$ cat src/rtl/ram_arb_pkg.sv
// Shared definitions for the data-RAM arbiter: state encoding, port IDs and
// the legal range of the RAM read latency.
package ram_arb_pkg;

  // Arbiter state encoding.
  typedef logic [1:0] ram_arb_state_t;
  localparam ram_arb_state_t S_IDLE  = 2'd0;
  localparam ram_arb_state_t S_ISSUE = 2'd1;
  localparam ram_arb_state_t S_WAIT  = 2'd2;

  // Requester IDs.
  localparam logic PORT_A = 1'b0;  // CPU datapath
  localparam logic PORT_B = 1'b1;  // program/data loader

  // RAM read latency bounds; the wait counter is sized for the maximum.
  localparam int unsigned RD_LAT_MIN   = 1;
  localparam int unsigned RD_LAT_MAX   = 4;
  localparam int unsigned RD_LAT_CNT_W = $clog2(RD_LAT_MAX);

endpackage

$ cat src/rtl/ram_arbiter_if.sv
// Bundle of the two requester ports and the RAM strobe/data bus.
// slave: the arbiter side; master: requesters plus the RAM model.
interface ram_arbiter_if #(
  parameter int unsigned ADDR_W = 6,
  parameter int unsigned DATA_W = 16
);
  logic              a_req, b_req;
  logic              a_we, b_we;
  logic [ADDR_W-1:0] a_addr, b_addr;
  logic [DATA_W-1:0] a_wdata, b_wdata;
  logic              a_gnt, b_gnt;
  logic              a_rvalid, b_rvalid;
  logic [DATA_W-1:0] a_rdata, b_rdata;
  logic              ram_read, ram_write;
  logic [ADDR_W-1:0] ram_addr;
  logic [DATA_W-1:0] ram_data_out;
  logic [DATA_W-1:0] ram_data_in;

  modport slave (
    input  a_req, b_req, a_we, b_we, a_addr, b_addr, a_wdata, b_wdata, ram_data_in,
    output a_gnt, b_gnt, a_rvalid, b_rvalid, a_rdata, b_rdata,
    output ram_read, ram_write, ram_addr, ram_data_out
  );

  modport master (
    output a_req, b_req, a_we, b_we, a_addr, b_addr, a_wdata, b_wdata, ram_data_in,
    input  a_gnt, b_gnt, a_rvalid, b_rvalid, a_rdata, b_rdata,
    input  ram_read, ram_write, ram_addr, ram_data_out
  );
endinterface

$ cat src/rtl/ram_arb_pick.sv
// Combinational two-way request picker.
// RAM_ARB_RR_EN defined: round-robin, a tie goes to the port not granted last.
// RAM_ARB_RR_EN undefined: fixed priority, A always beats B.
module ram_arb_pick
  import ram_arb_pkg::*;
(
  input  logic i_a_req,
  input  logic i_b_req,
  input  logic i_last_grant,
  output logic o_winner,
  output logic o_valid
);

  assign o_valid = i_a_req | i_b_req;

`ifdef RAM_ARB_RR_EN
  // Sole requester wins; on a tie the port not granted last wins.
  always_comb begin
    o_winner = PORT_A;
    if (i_a_req && i_b_req) begin
      o_winner = ~i_last_grant;
    end else if (i_b_req) begin
      o_winner = PORT_B;
    end
  end
`else
  // History is irrelevant with fixed priority.
  logic w_unused_last_grant;
  assign w_unused_last_grant = i_last_grant;

  // A always wins whenever it is requesting.
  always_comb begin
    o_winner = i_a_req ? PORT_A : PORT_B;
  end
`endif

endmodule

$ cat src/rtl/ram_arbiter.sv
// Shares the single-port data RAM between the CPU (port A) and the loader
// (port B). IDLE picks a winner and registers its command onto the RAM
// strobes; ISSUE pulses gnt; WAIT rides out the read latency and returns the
// read word to the owning port. All outputs are registered.
// Build option: RAM_ARB_RR_EN selects round-robin instead of A-first priority.
module ram_arbiter
  import ram_arb_pkg::*;
#(
  parameter int unsigned ADDR_W = 6,
  parameter int unsigned DATA_W = 16,
  parameter int unsigned RD_LAT = 1
) (
  input logic          clk,
  input logic          reset,
  ram_arbiter_if.slave bus
);

  if (RD_LAT < RD_LAT_MIN || RD_LAT > RD_LAT_MAX) begin : g_bad_rd_lat
    $error("ram_arbiter: RD_LAT must lie in 1..4");
  end

  logic              w_valid, w_winner, w_last_grant;
  logic              w_sel_we;
  logic [ADDR_W-1:0] w_sel_addr;
  logic [DATA_W-1:0] w_sel_wdata;

  ram_arb_state_t          r_state;
  logic [RD_LAT_CNT_W-1:0] r_cnt;
  logic                    r_owner;
  logic                    r_a_gnt, r_b_gnt, r_a_rvalid, r_b_rvalid;
  logic                    r_ram_read, r_ram_write;
  logic [ADDR_W-1:0]       r_ram_addr;
  logic [DATA_W-1:0]       r_ram_wdata, r_a_rdata, r_b_rdata;

`ifdef RAM_ARB_RR_EN
  logic r_last_grant;

  // Remember who won most recently; reset favours A on the first tie.
  always_ff @(posedge clk or posedge reset) begin
    if (reset) begin
      r_last_grant <= PORT_B;
    end else if (r_state == S_IDLE && w_valid) begin
      r_last_grant <= w_winner;
    end
  end

  assign w_last_grant = r_last_grant;
`else
  assign w_last_grant = PORT_B;
`endif

  ram_arb_pick u_pick (
    .i_a_req      (bus.a_req),
    .i_b_req      (bus.b_req),
    .i_last_grant (w_last_grant),
    .o_winner     (w_winner),
    .o_valid      (w_valid)
  );

  assign w_sel_we    = (w_winner == PORT_B) ? bus.b_we    : bus.a_we;
  assign w_sel_addr  = (w_winner == PORT_B) ? bus.b_addr  : bus.a_addr;
  assign w_sel_wdata = (w_winner == PORT_B) ? bus.b_wdata : bus.a_wdata;

  // Arbitration FSM; gnt, rvalid and strobes are single-cycle pulses.
  always_ff @(posedge clk or posedge reset) begin
    if (reset) begin
      r_state     <= S_IDLE;
      r_cnt       <= '0;
      r_owner     <= PORT_A;
      r_a_gnt     <= 1'b0;
      r_b_gnt     <= 1'b0;
      r_a_rvalid  <= 1'b0;
      r_b_rvalid  <= 1'b0;
      r_ram_read  <= 1'b0;
      r_ram_write <= 1'b0;
      r_ram_addr  <= '0;
      r_ram_wdata <= '0;
      r_a_rdata   <= '0;
      r_b_rdata   <= '0;
    end else begin
      r_a_gnt     <= 1'b0;
      r_b_gnt     <= 1'b0;
      r_a_rvalid  <= 1'b0;
      r_b_rvalid  <= 1'b0;
      r_ram_read  <= 1'b0;
      r_ram_write <= 1'b0;
      case (r_state)
        S_IDLE: begin
          if (w_valid) begin
            r_owner     <= w_winner;
            r_ram_addr  <= w_sel_addr;
            r_ram_wdata <= w_sel_wdata;
            r_ram_read  <= ~w_sel_we;
            r_ram_write <= w_sel_we;
            r_a_gnt     <= (w_winner == PORT_A);
            r_b_gnt     <= (w_winner == PORT_B);
            r_state     <= S_ISSUE;
          end
        end
        S_ISSUE: begin
          if (r_ram_read) begin
            r_cnt   <= RD_LAT_CNT_W'(RD_LAT - 1);
            r_state <= S_WAIT;
          end else begin
            r_state <= S_IDLE;
          end
        end
        S_WAIT: begin
          if (r_cnt == '0) begin
            if (r_owner == PORT_B) begin
              r_b_rdata  <= bus.ram_data_in;
              r_b_rvalid <= 1'b1;
            end else begin
              r_a_rdata  <= bus.ram_data_in;
              r_a_rvalid <= 1'b1;
            end
            r_state <= S_IDLE;
          end else begin
            r_cnt <= r_cnt - 1'b1;
          end
        end
        default: r_state <= S_IDLE;
      endcase
    end
  end

  assign bus.a_gnt        = r_a_gnt;
  assign bus.b_gnt        = r_b_gnt;
  assign bus.a_rvalid     = r_a_rvalid;
  assign bus.b_rvalid     = r_b_rvalid;
  assign bus.a_rdata      = r_a_rdata;
  assign bus.b_rdata      = r_b_rdata;
  assign bus.ram_read     = r_ram_read;
  assign bus.ram_write    = r_ram_write;
  assign bus.ram_addr     = r_ram_addr;
  assign bus.ram_data_out = r_ram_wdata;

endmodule

$ cat src/flat_wrapper.sv
// flat-port wrapper written by rule: the top's interface ports become plain ports
module ram_arbiter_flat import ram_arb_pkg::*;
#(
  parameter int unsigned ADDR_W = 6,
  parameter int unsigned DATA_W = 16,
  parameter int unsigned RD_LAT = 1
)
  (clk, reset, bus_a_req, bus_b_req, bus_a_we, bus_b_we, bus_a_addr, bus_b_addr, bus_a_wdata, bus_b_wdata, bus_ram_data_in, bus_a_gnt, bus_b_gnt, bus_a_rvalid, bus_b_rvalid, bus_a_rdata, bus_b_rdata, bus_ram_read, bus_ram_write, bus_ram_addr, bus_ram_data_out);
  ram_arbiter_if #(.ADDR_W(ADDR_W), .DATA_W(DATA_W)) bus_i ();
  input logic clk;
  input logic reset;
  input wire logic [$bits(bus_i.a_req)-1:0] bus_a_req;
  input wire logic [$bits(bus_i.b_req)-1:0] bus_b_req;
  input wire logic [$bits(bus_i.a_we)-1:0] bus_a_we;
  input wire logic [$bits(bus_i.b_we)-1:0] bus_b_we;
  input wire logic [$bits(bus_i.a_addr)-1:0] bus_a_addr;
  input wire logic [$bits(bus_i.b_addr)-1:0] bus_b_addr;
  input wire logic [$bits(bus_i.a_wdata)-1:0] bus_a_wdata;
  input wire logic [$bits(bus_i.b_wdata)-1:0] bus_b_wdata;
  input wire logic [$bits(bus_i.ram_data_in)-1:0] bus_ram_data_in;
  output wire logic [$bits(bus_i.a_gnt)-1:0] bus_a_gnt;
  output wire logic [$bits(bus_i.b_gnt)-1:0] bus_b_gnt;
  output wire logic [$bits(bus_i.a_rvalid)-1:0] bus_a_rvalid;
  output wire logic [$bits(bus_i.b_rvalid)-1:0] bus_b_rvalid;
  output wire logic [$bits(bus_i.a_rdata)-1:0] bus_a_rdata;
  output wire logic [$bits(bus_i.b_rdata)-1:0] bus_b_rdata;
  output wire logic [$bits(bus_i.ram_read)-1:0] bus_ram_read;
  output wire logic [$bits(bus_i.ram_write)-1:0] bus_ram_write;
  output wire logic [$bits(bus_i.ram_addr)-1:0] bus_ram_addr;
  output wire logic [$bits(bus_i.ram_data_out)-1:0] bus_ram_data_out;
  assign bus_i.a_req = bus_a_req;
  assign bus_i.b_req = bus_b_req;
  assign bus_i.a_we = bus_a_we;
  assign bus_i.b_we = bus_b_we;
  assign bus_i.a_addr = bus_a_addr;
  assign bus_i.b_addr = bus_b_addr;
  assign bus_i.a_wdata = bus_a_wdata;
  assign bus_i.b_wdata = bus_b_wdata;
  assign bus_i.ram_data_in = bus_ram_data_in;
  assign bus_a_gnt = bus_i.a_gnt;
  assign bus_b_gnt = bus_i.b_gnt;
  assign bus_a_rvalid = bus_i.a_rvalid;
  assign bus_b_rvalid = bus_i.b_rvalid;
  assign bus_a_rdata = bus_i.a_rdata;
  assign bus_b_rdata = bus_i.b_rdata;
  assign bus_ram_read = bus_i.ram_read;
  assign bus_ram_write = bus_i.ram_write;
  assign bus_ram_addr = bus_i.ram_addr;
  assign bus_ram_data_out = bus_i.ram_data_out;
  ram_arbiter #(.ADDR_W(ADDR_W), .DATA_W(DATA_W), .RD_LAT(RD_LAT)) u_core (.clk(clk), .reset(reset), .bus(bus_i));
endmodule
$ cat config.mk
export PLATFORM = ihp-sg13g2
export DESIGN_NAME = ram_arbiter_flat
export DESIGN_NICKNAME = d
export VERILOG_FILES = /design/src/rtl/ram_arb_pkg.sv /design/src/rtl/ram_arbiter_if.sv /design/src/rtl/ram_arb_pick.sv /design/src/rtl/ram_arbiter.sv /design/src/flat_wrapper.sv
export SDC_FILE = /design/constraint.sdc
export NUM_CORES = 1
export LEC_CHECK = 0
export ABC_AREA = 1
export BUFFER_PORTS_ARGS = -buffer_cell sg13g2_buf_2
export CORE_ASPECT_RATIO = 0.9
export CORE_MARGIN = 24
export CORE_UTILIZATION = 45
export CTS_CLUSTER_SIZE = 8
export DETAILED_ROUTE_END_ITERATION = 12
export GPL_TIMING_DRIVEN = 0
export PLACE_DENSITY = 0.74
export SETUP_SLACK_MARGIN = 0.3
export SYNTH_ARGS = -nofsm -noshare
export SYNTH_HDL_FRONTEND = slang
export SYNTH_SLANG_ARGS = --single-unit
$ cat constraint.sdc
create_clock -name clk -period 4.3 [get_ports clk]
set_input_delay 0.645 -clock clk [delete_from_list [all_inputs] [get_ports clk]]
set_output_delay 0.645 -clock clk [all_outputs]
set_load 0.005 [all_outputs]
==> results of run 1 <==
-- cell type report --
type | count | area share
Buffer | 23 | 0.0307
Clock buffer | 17 | 0.0538
Clock inverter | 15 | 0.0112
Inverter | 33 | 0.0252
Multi-Input combinational cell | 230 | 0.254
Sequential cell | 65 | 0.437
Timing Repair Buffer | 157 | 0.188
-- cells in the final DEF, fill, tap and decap left out --
| cell | netlist | final |
|---|---|---|
| nand2_1 | 160 | 160 |
| buf_2 | 10 | 135 |
| dfrbpq_1 | 65 | 65 |
| inv_1 | 31 | 46 |
| buf_1 | 9 | 41 |
| nand4_1 | 32 | 32 |
| o21ai_1 | 24 | 24 |
| buf_8 | 1 | 17 |
| nor2_1 | 5 | 5 |
| nand3_1 | 4 | 4 |
| buf_4 | 3 | 4 |
| nor2_2 | 2 | 2 |
| inv_2 | 2 | 2 |
| nor2b_1 | 1 | 1 |
| nor3_1 | 1 | 1 |
| a21oi_1 | 1 | 1 |
-- sequential cells by signal (all words and copies together), names as in the netlist --
register and count:
u_core.r_state 2, u_core.bus.ram_data_out 16, u_core.bus.b_rvalid 1, u_core.bus.ram_write 1, u_core.bus.a_gnt 1, u_core.bus.a_rdata 16, u_core.bus.b_rdata 16, u_core.r_owner 1
u_core.r_cnt 2, u_core.bus.ram_addr 6, u_core.bus.a_rvalid 1, u_core.bus.b_gnt 1, u_core.bus.ram_read 1
-- through the flow --
step | total power, mW | worst slack (ns) | instance area, um^2 | util | hold WS, ns
after floorplan | 1.40 | 2.31 | 5440 | - | 0.272
after CTS | 2.17 | 2.97 | 7270 | 0.640 | 0.288
after global placement | 1.67 | 1.83 | 6570 | 0.578 | 0.275
final | 2.15 | 2.97 | 7280 | 0.640 | 0.288
after detailed placement | 1.70 | 2.66 | 6800 | 0.598 | 0.276
after global routing | 2.27 | 2.86 | 7280 | 0.640 | 0.304
-- path summary, 6_finish.rpt --
path                                            start                     end  depth (start not counted)
max in group asynchronous                       reset  u_core.bus.b_rdata[10]                          5
worst min-delay path            u_core.bus.b_rdata[4]   u_core.bus.b_rdata[4]                          2
min in group asynchronous                       reset   u_core.bus.b_rdata[9]                          3
worst max-delay path                   u_core.r_owner   u_core.bus.a_rdata[3]                         10
worst max register to register         u_core.r_owner   u_core.bus.a_rdata[3]                         10
worst min register to register  u_core.bus.b_rdata[4]   u_core.bus.b_rdata[4]                          2
-- critical path: cells and delay by family (launching register included) --
| kind | cells | cell delay (ns) |
|---|---|---|
| buffers and inverters | 7 | 0.82 |
| DFF | 1 | 0.17 |
| and+or+nand+nor | 3 | 0.22 |
-- per-layer routing --
metal   vias up  share of wire  wire, um  GRT usage
Metal1     1538              -         -          -
Metal2     1294           0.48      6650      0.178
Metal3       70           0.49      6790      0.131
Metal4        0          0.032       442          0
Metal5        -              0         0          0
-- power breakdown --
| group | internal, mW | switching [mW] | total (mW) |
|---|---|---|---|
| logic | 0.225 | 0.239 | 0.463 |
| clock network | 0.291 | 0.179 | 0.470 |
| registers | 1.14 | 0.0747 | 1.22 |
-- cell families after synthesis --
logic type,count (synthesis),share of synthesized area
and+or+nand+nor,205,0.298
DFF,65,0.585
buffers and inverters,56,0.0747
AOI/OAI and AO/OA,25,0.0417
==> flow_summary.yaml, run 1 <==
setup_path:
  end_kind: "flop"
  cp_cell_sequence: "buf_2, buf_1, inv_2, buf_1, nand3_1, buf_4, buf_8, buf_1, nand2_1, nand2_1"
  path_class: "reg -> reg"
  path_common_cell: "buf_1"
  slowest_delay_ns: 0.17
  crit_fanout: 8
  arrival_ns: 1.54
  crit_required_ns: 4.51
  crit_slowest_cell: "dfrbpq_1"
  start_kind: "flop"
  r2r_setup_slack_ns: 2.97
grt:
  grt_max_degree: 17
  grt_pass1_wl_um: 20800
  grt_overflow: 0
  grt_usage: 0.0761
  antenna_found_initial: 0
  grt_pass1_vias: 2956
logic_synthesis:
  synthCells: 351
  ys_seq_area_frac: 0.585
  yosysMostFrequentCell: "nand2_1"
  ys_types: 16
  ys_top_cells_by_count: "nand2_1 (160), dfrbpq_1 (65), nand4_1 (32)"
  netlist_area_mm2: 0.00544
  synth.net_count: 417
  yosysTopAreaCell: "dfrbpq_1"
  ys_warn_count: 1
  syn_area_per_cell_um2: 15.5
  synth_area_leaders: "dfrbpq_1 (59%), nand2_1 (21%), nand4_1 (6.4%), o21ai_1 (4.0%), inv_1 (3.1%)"
  ys_ff_latch: 65
  synth_top_area_frac: 0.585
  synth-main-ff-cell: "dfrbpq_1"
placed_design:
  io_buffers: 125
  placed_cells: 507
  hpwlAfterDp_um: 11400
  gp_congestion: 0.586
run_status:
  status: "finished with violations"
  violations: "max-fanout violations"
clock_tree:
  cts-resized-gates: 0
  cts_setup_buffers: 0
  clkTransAtPathRegs_ns: 0.03
  cts_tree: "done"
  clock_path_buffers: 2
  cts_root_buf: "buf_4"
  htreeDepth: 4
  cts.sinks: 65
  ctsHoldBuffers: 0
  tritoncts.num_buffers: 17
  clkLatencyLatePin_ns: 0.33
drt:
  wire_per_inst_um: 25.7
  drc: 0
  avgViaCountPerCell: 5.37
  first_iter_violations: 200
  ant_nets: 0
  wl_um: 13900
  vias: 2902
  drtPass1Iterations: 4
sta:
  finalSetupTns_ns: 0
  report.final.slew_viol_count: 0
  hold_violations: 0
  slew_headroom: 0.906
  period_minus_slack_ns: 1.33
  skew_ns: 0.00300
  worstMarginPinSlew_ns: 0.237
  min_period_over_period: 0.309
  setup_viol: 0
  drv_fanout: 1
  fmax_mhz: 752
  rsz0062_at_grt: "no"
floorplanning:
  die_area_mm2: 0.0250
  die_x_um: 164
  nWellTaps: 0
  core_mm2: 0.0114
  initial_core_util: 0.478
  die_h_um: 152
  num_io_pins: 126
  rows: 26
final_layout:
  antenna_cells: 0
  nFillCells: 602
  seq_area_mm2: 0.00318
  areaGrowthSynthToFinish_pct: 33.8
  drive_gt1_frac: 0.296
  finalNonFillerCells: 540
  num-nets-final: 593
  multi_input_area_mm2: 0.00185
power_and_ir_drop:
  p_leak_nw: 299
  power.density_mw_per_mm2: 296
  peakVddDrop_mv: 4.14
min_path:
  min_path_type: "reg -> reg"
job:
  max_cap_viol_count: 0
(Power assumes the default switching activity.)
==> run 2, diff against run 1 <==
clock period = 1.25 ns   (was 4.3 ns; I/O delays follow)
==> run 2 against run 1 <==
Effect of this change: global-route usage increased by 0.087 points; the flow still finishes with violations (max-fanout violations); die area unchanged; sequential share of layout area decreased by 4.0 points; setup slack got worse by 2.7 ns.
==> flow_summary.yaml, run 2 (synthesis results as in run 1) <==
run_status:
  status: "finished with violations"
  violations: "max-fanout violations"
floorplanning:
  die_x_um: 164
  core_mm2: 0.0114
  num_io_pins: 126
  rows: 26
  nWellTaps: 0
  die_area_mm2: 0.0250
  initial_core_util: 0.478
  die_h_um: 152
clock_tree:
  htreeDepth: 4
  clkTransAtPathRegs_ns: 0.03
  clock_path_buffers: 2
  cts_root_buf: "buf_4"
  tritoncts.num_buffers: 17
  clkLatencyLatePin_ns: 0.33
  cts_tree: "done"
  cts.sinks: 65
grt:
  grt_pass1_vias: 3057
  grt_max_degree: 17
  busiest_layer: "Metal2"
  grtUsagemetal4: 0.00141
  use_metal3: 0.130
  grt_pass1_wl_um: 21200
  antenna_found_initial: 0
  grt_util_metal2: 0.182
  grt_overflow: 0
  grt_usage: 0.0770
job:
  max_cap_viol_count: 0
power_and_ir_drop:
  p_sw_mw: 1.86
  power.density_mw_per_mm2: 983
  sw_frac_of_total: 0.236
  p_int_mw: 6.02
  peakVddDrop_mv: 11.6
  power.clock.fraction: 0.204
  p_leak_nw: 276
  power_frac_comb: 0.258
  seqPwrFrac: 0.538
final_layout:
  num-nets-final: 621
  drive_gt1_frac: 0.400
  nFillCells: 536
  final_cell_mix: "buf_2 (136), nand2_1 (128), dfrbpq_1 (61)"
  multi_input_area_mm2: 0.00197
  final_common_cell: "buf_2"
  antenna_cells: 0
  seq_area_mm2: 0.00319
  finish.instance_area_mm2: 0.00803
  finalNonFillerCells: 568
  areaGrowthSynthToFinish_pct: 47.6
  fin_util: 0.706
placed_design:
  gp_congestion: 0.582
  pre_cts_ws_ns: -0.0551
  dpl_cell_area_mm2: 0.00680
  placed_cells: 507
  hpwlAfterDp_um: 11400
  io_buffers: 125
drt:
  vias: 3110
  drtPass1Iterations: 4
  avgViaCountPerCell: 5.48
  wire_per_inst_um: 26.5
  ant_nets: 0
  wl_um: 15100
  first_iter_violations: 243
  drc: 0
sta:
  drv_fanout: 1
  min_period_over_period: 0.790
  final.setup.worst_slack_ns: 0.262
  rsz0062_at_grt: "yes"
  setup_viol: 0
  fmax_mhz: 1010
  finalSetupTns_ns: 0
  slew_headroom: 0.902
  period_minus_slack_ns: 0.988
  skew_ns: 0.00232
  worstMarginPinSlew_ns: 0.247
  report.final.slew_viol_count: 0
  hold_violations: 0
setup_path:
  arrival_ns: 1.20
  end_kind: "flop"
  start_kind: "flop"
  reg2reg_depth: 7
  crit_required_ns: 1.46
  path_class: "reg -> reg"
  crit_fanout: 8
min_path:
  holdPathStages: 3
  min_path_type: "in -> reg"
run 2: changes by cell type in the layout (fill, tap and decap cells not counted), moves of 2 or more:
cell,before,now
buf_16,0,2
buf_4,4,12
buf_8,17,33
dfrbpq_1,65,61
dfrbpq_2,0,4
inv_1,46,43
inv_4,0,4
nand2_1,160,128
nand2_2,0,32
run 2: worst max-delay path, cell delays in order, from the launching register on:
cell      delay (ns)
dfrbpq_2        0.20
inv_4           0.03
nor2_2          0.10
buf_2           0.13
buf_4           0.11
buf_8           0.08
nand4_1         0.15
nand2_2         0.06
run 2: cell type report:
type	count	share of cell area
multi-input combinational	230	0.245
clock inverter	15	0.0102
clock buffer	17	0.0488
sequential	65	0.398
inverter	33	0.0253
timing repair buffer	185	0.232
buffer	23	0.0411
run 2: path summary, 6_finish.rpt:
check / slack, ns / endpoint / start
max in group asynchronous: 0.42 / u_core.bus.b_rdata[10] / reset
worst max-delay path: 0.26 / u_core.bus.a_rdata[8] / u_core.r_state[1]
min in group asynchronous: 0.19 / u_core.r_state[1] / reset
worst min register to register: 0.29 / u_core.bus.b_rdata[10] / u_core.bus.b_rdata[10]
worst min-delay path: 0.03 / u_core.bus.b_gnt / bus_b_req
worst max register to register: 0.26 / u_core.bus.a_rdata[8] / u_core.r_state[1]
run 2: per-layer routing:
metal   wire length, um  up-vias  share of wire
Metal5               22        -         0.0015
Metal4              683        7          0.045
Metal3             6980      110           0.46
Metal2             7380     1397           0.49
Metal1                -     1596              -
run 2: what timing repair did:
action                                  CTS  global route
endpoints found under the setup margin   49            49
hold buffers                              0             0
endpoints found under the hold margin     0             0
setup buffers                            12            16
pin swaps                                 2            13
resized for setup                        34            74
run 2: power groups by stage:
stage | sequential (mW) | clock, mW | combinational (mW)
after floorplan | 4.20 | 0 | 0.621
after global placement | 4.20 | 0 | 1.54
after detailed placement | 4.22 | 0 | 1.64
after CTS | 4.21 | 1.63 | 1.75
after global routing | 4.31 | 1.73 | 2.25
final | 4.24 | 1.61 | 2.04
run 2: stage by stage:
stage          hold slack [ns]  power [mW]
3_3_place_gp             0.275        5.74
3_5_place_dp             0.276        5.86
5_1_grt                 0.0238        8.29
6_report                0.0335        7.89
4_1_cts                 0.0245        7.59
2_1_floorplan            0.272        4.82
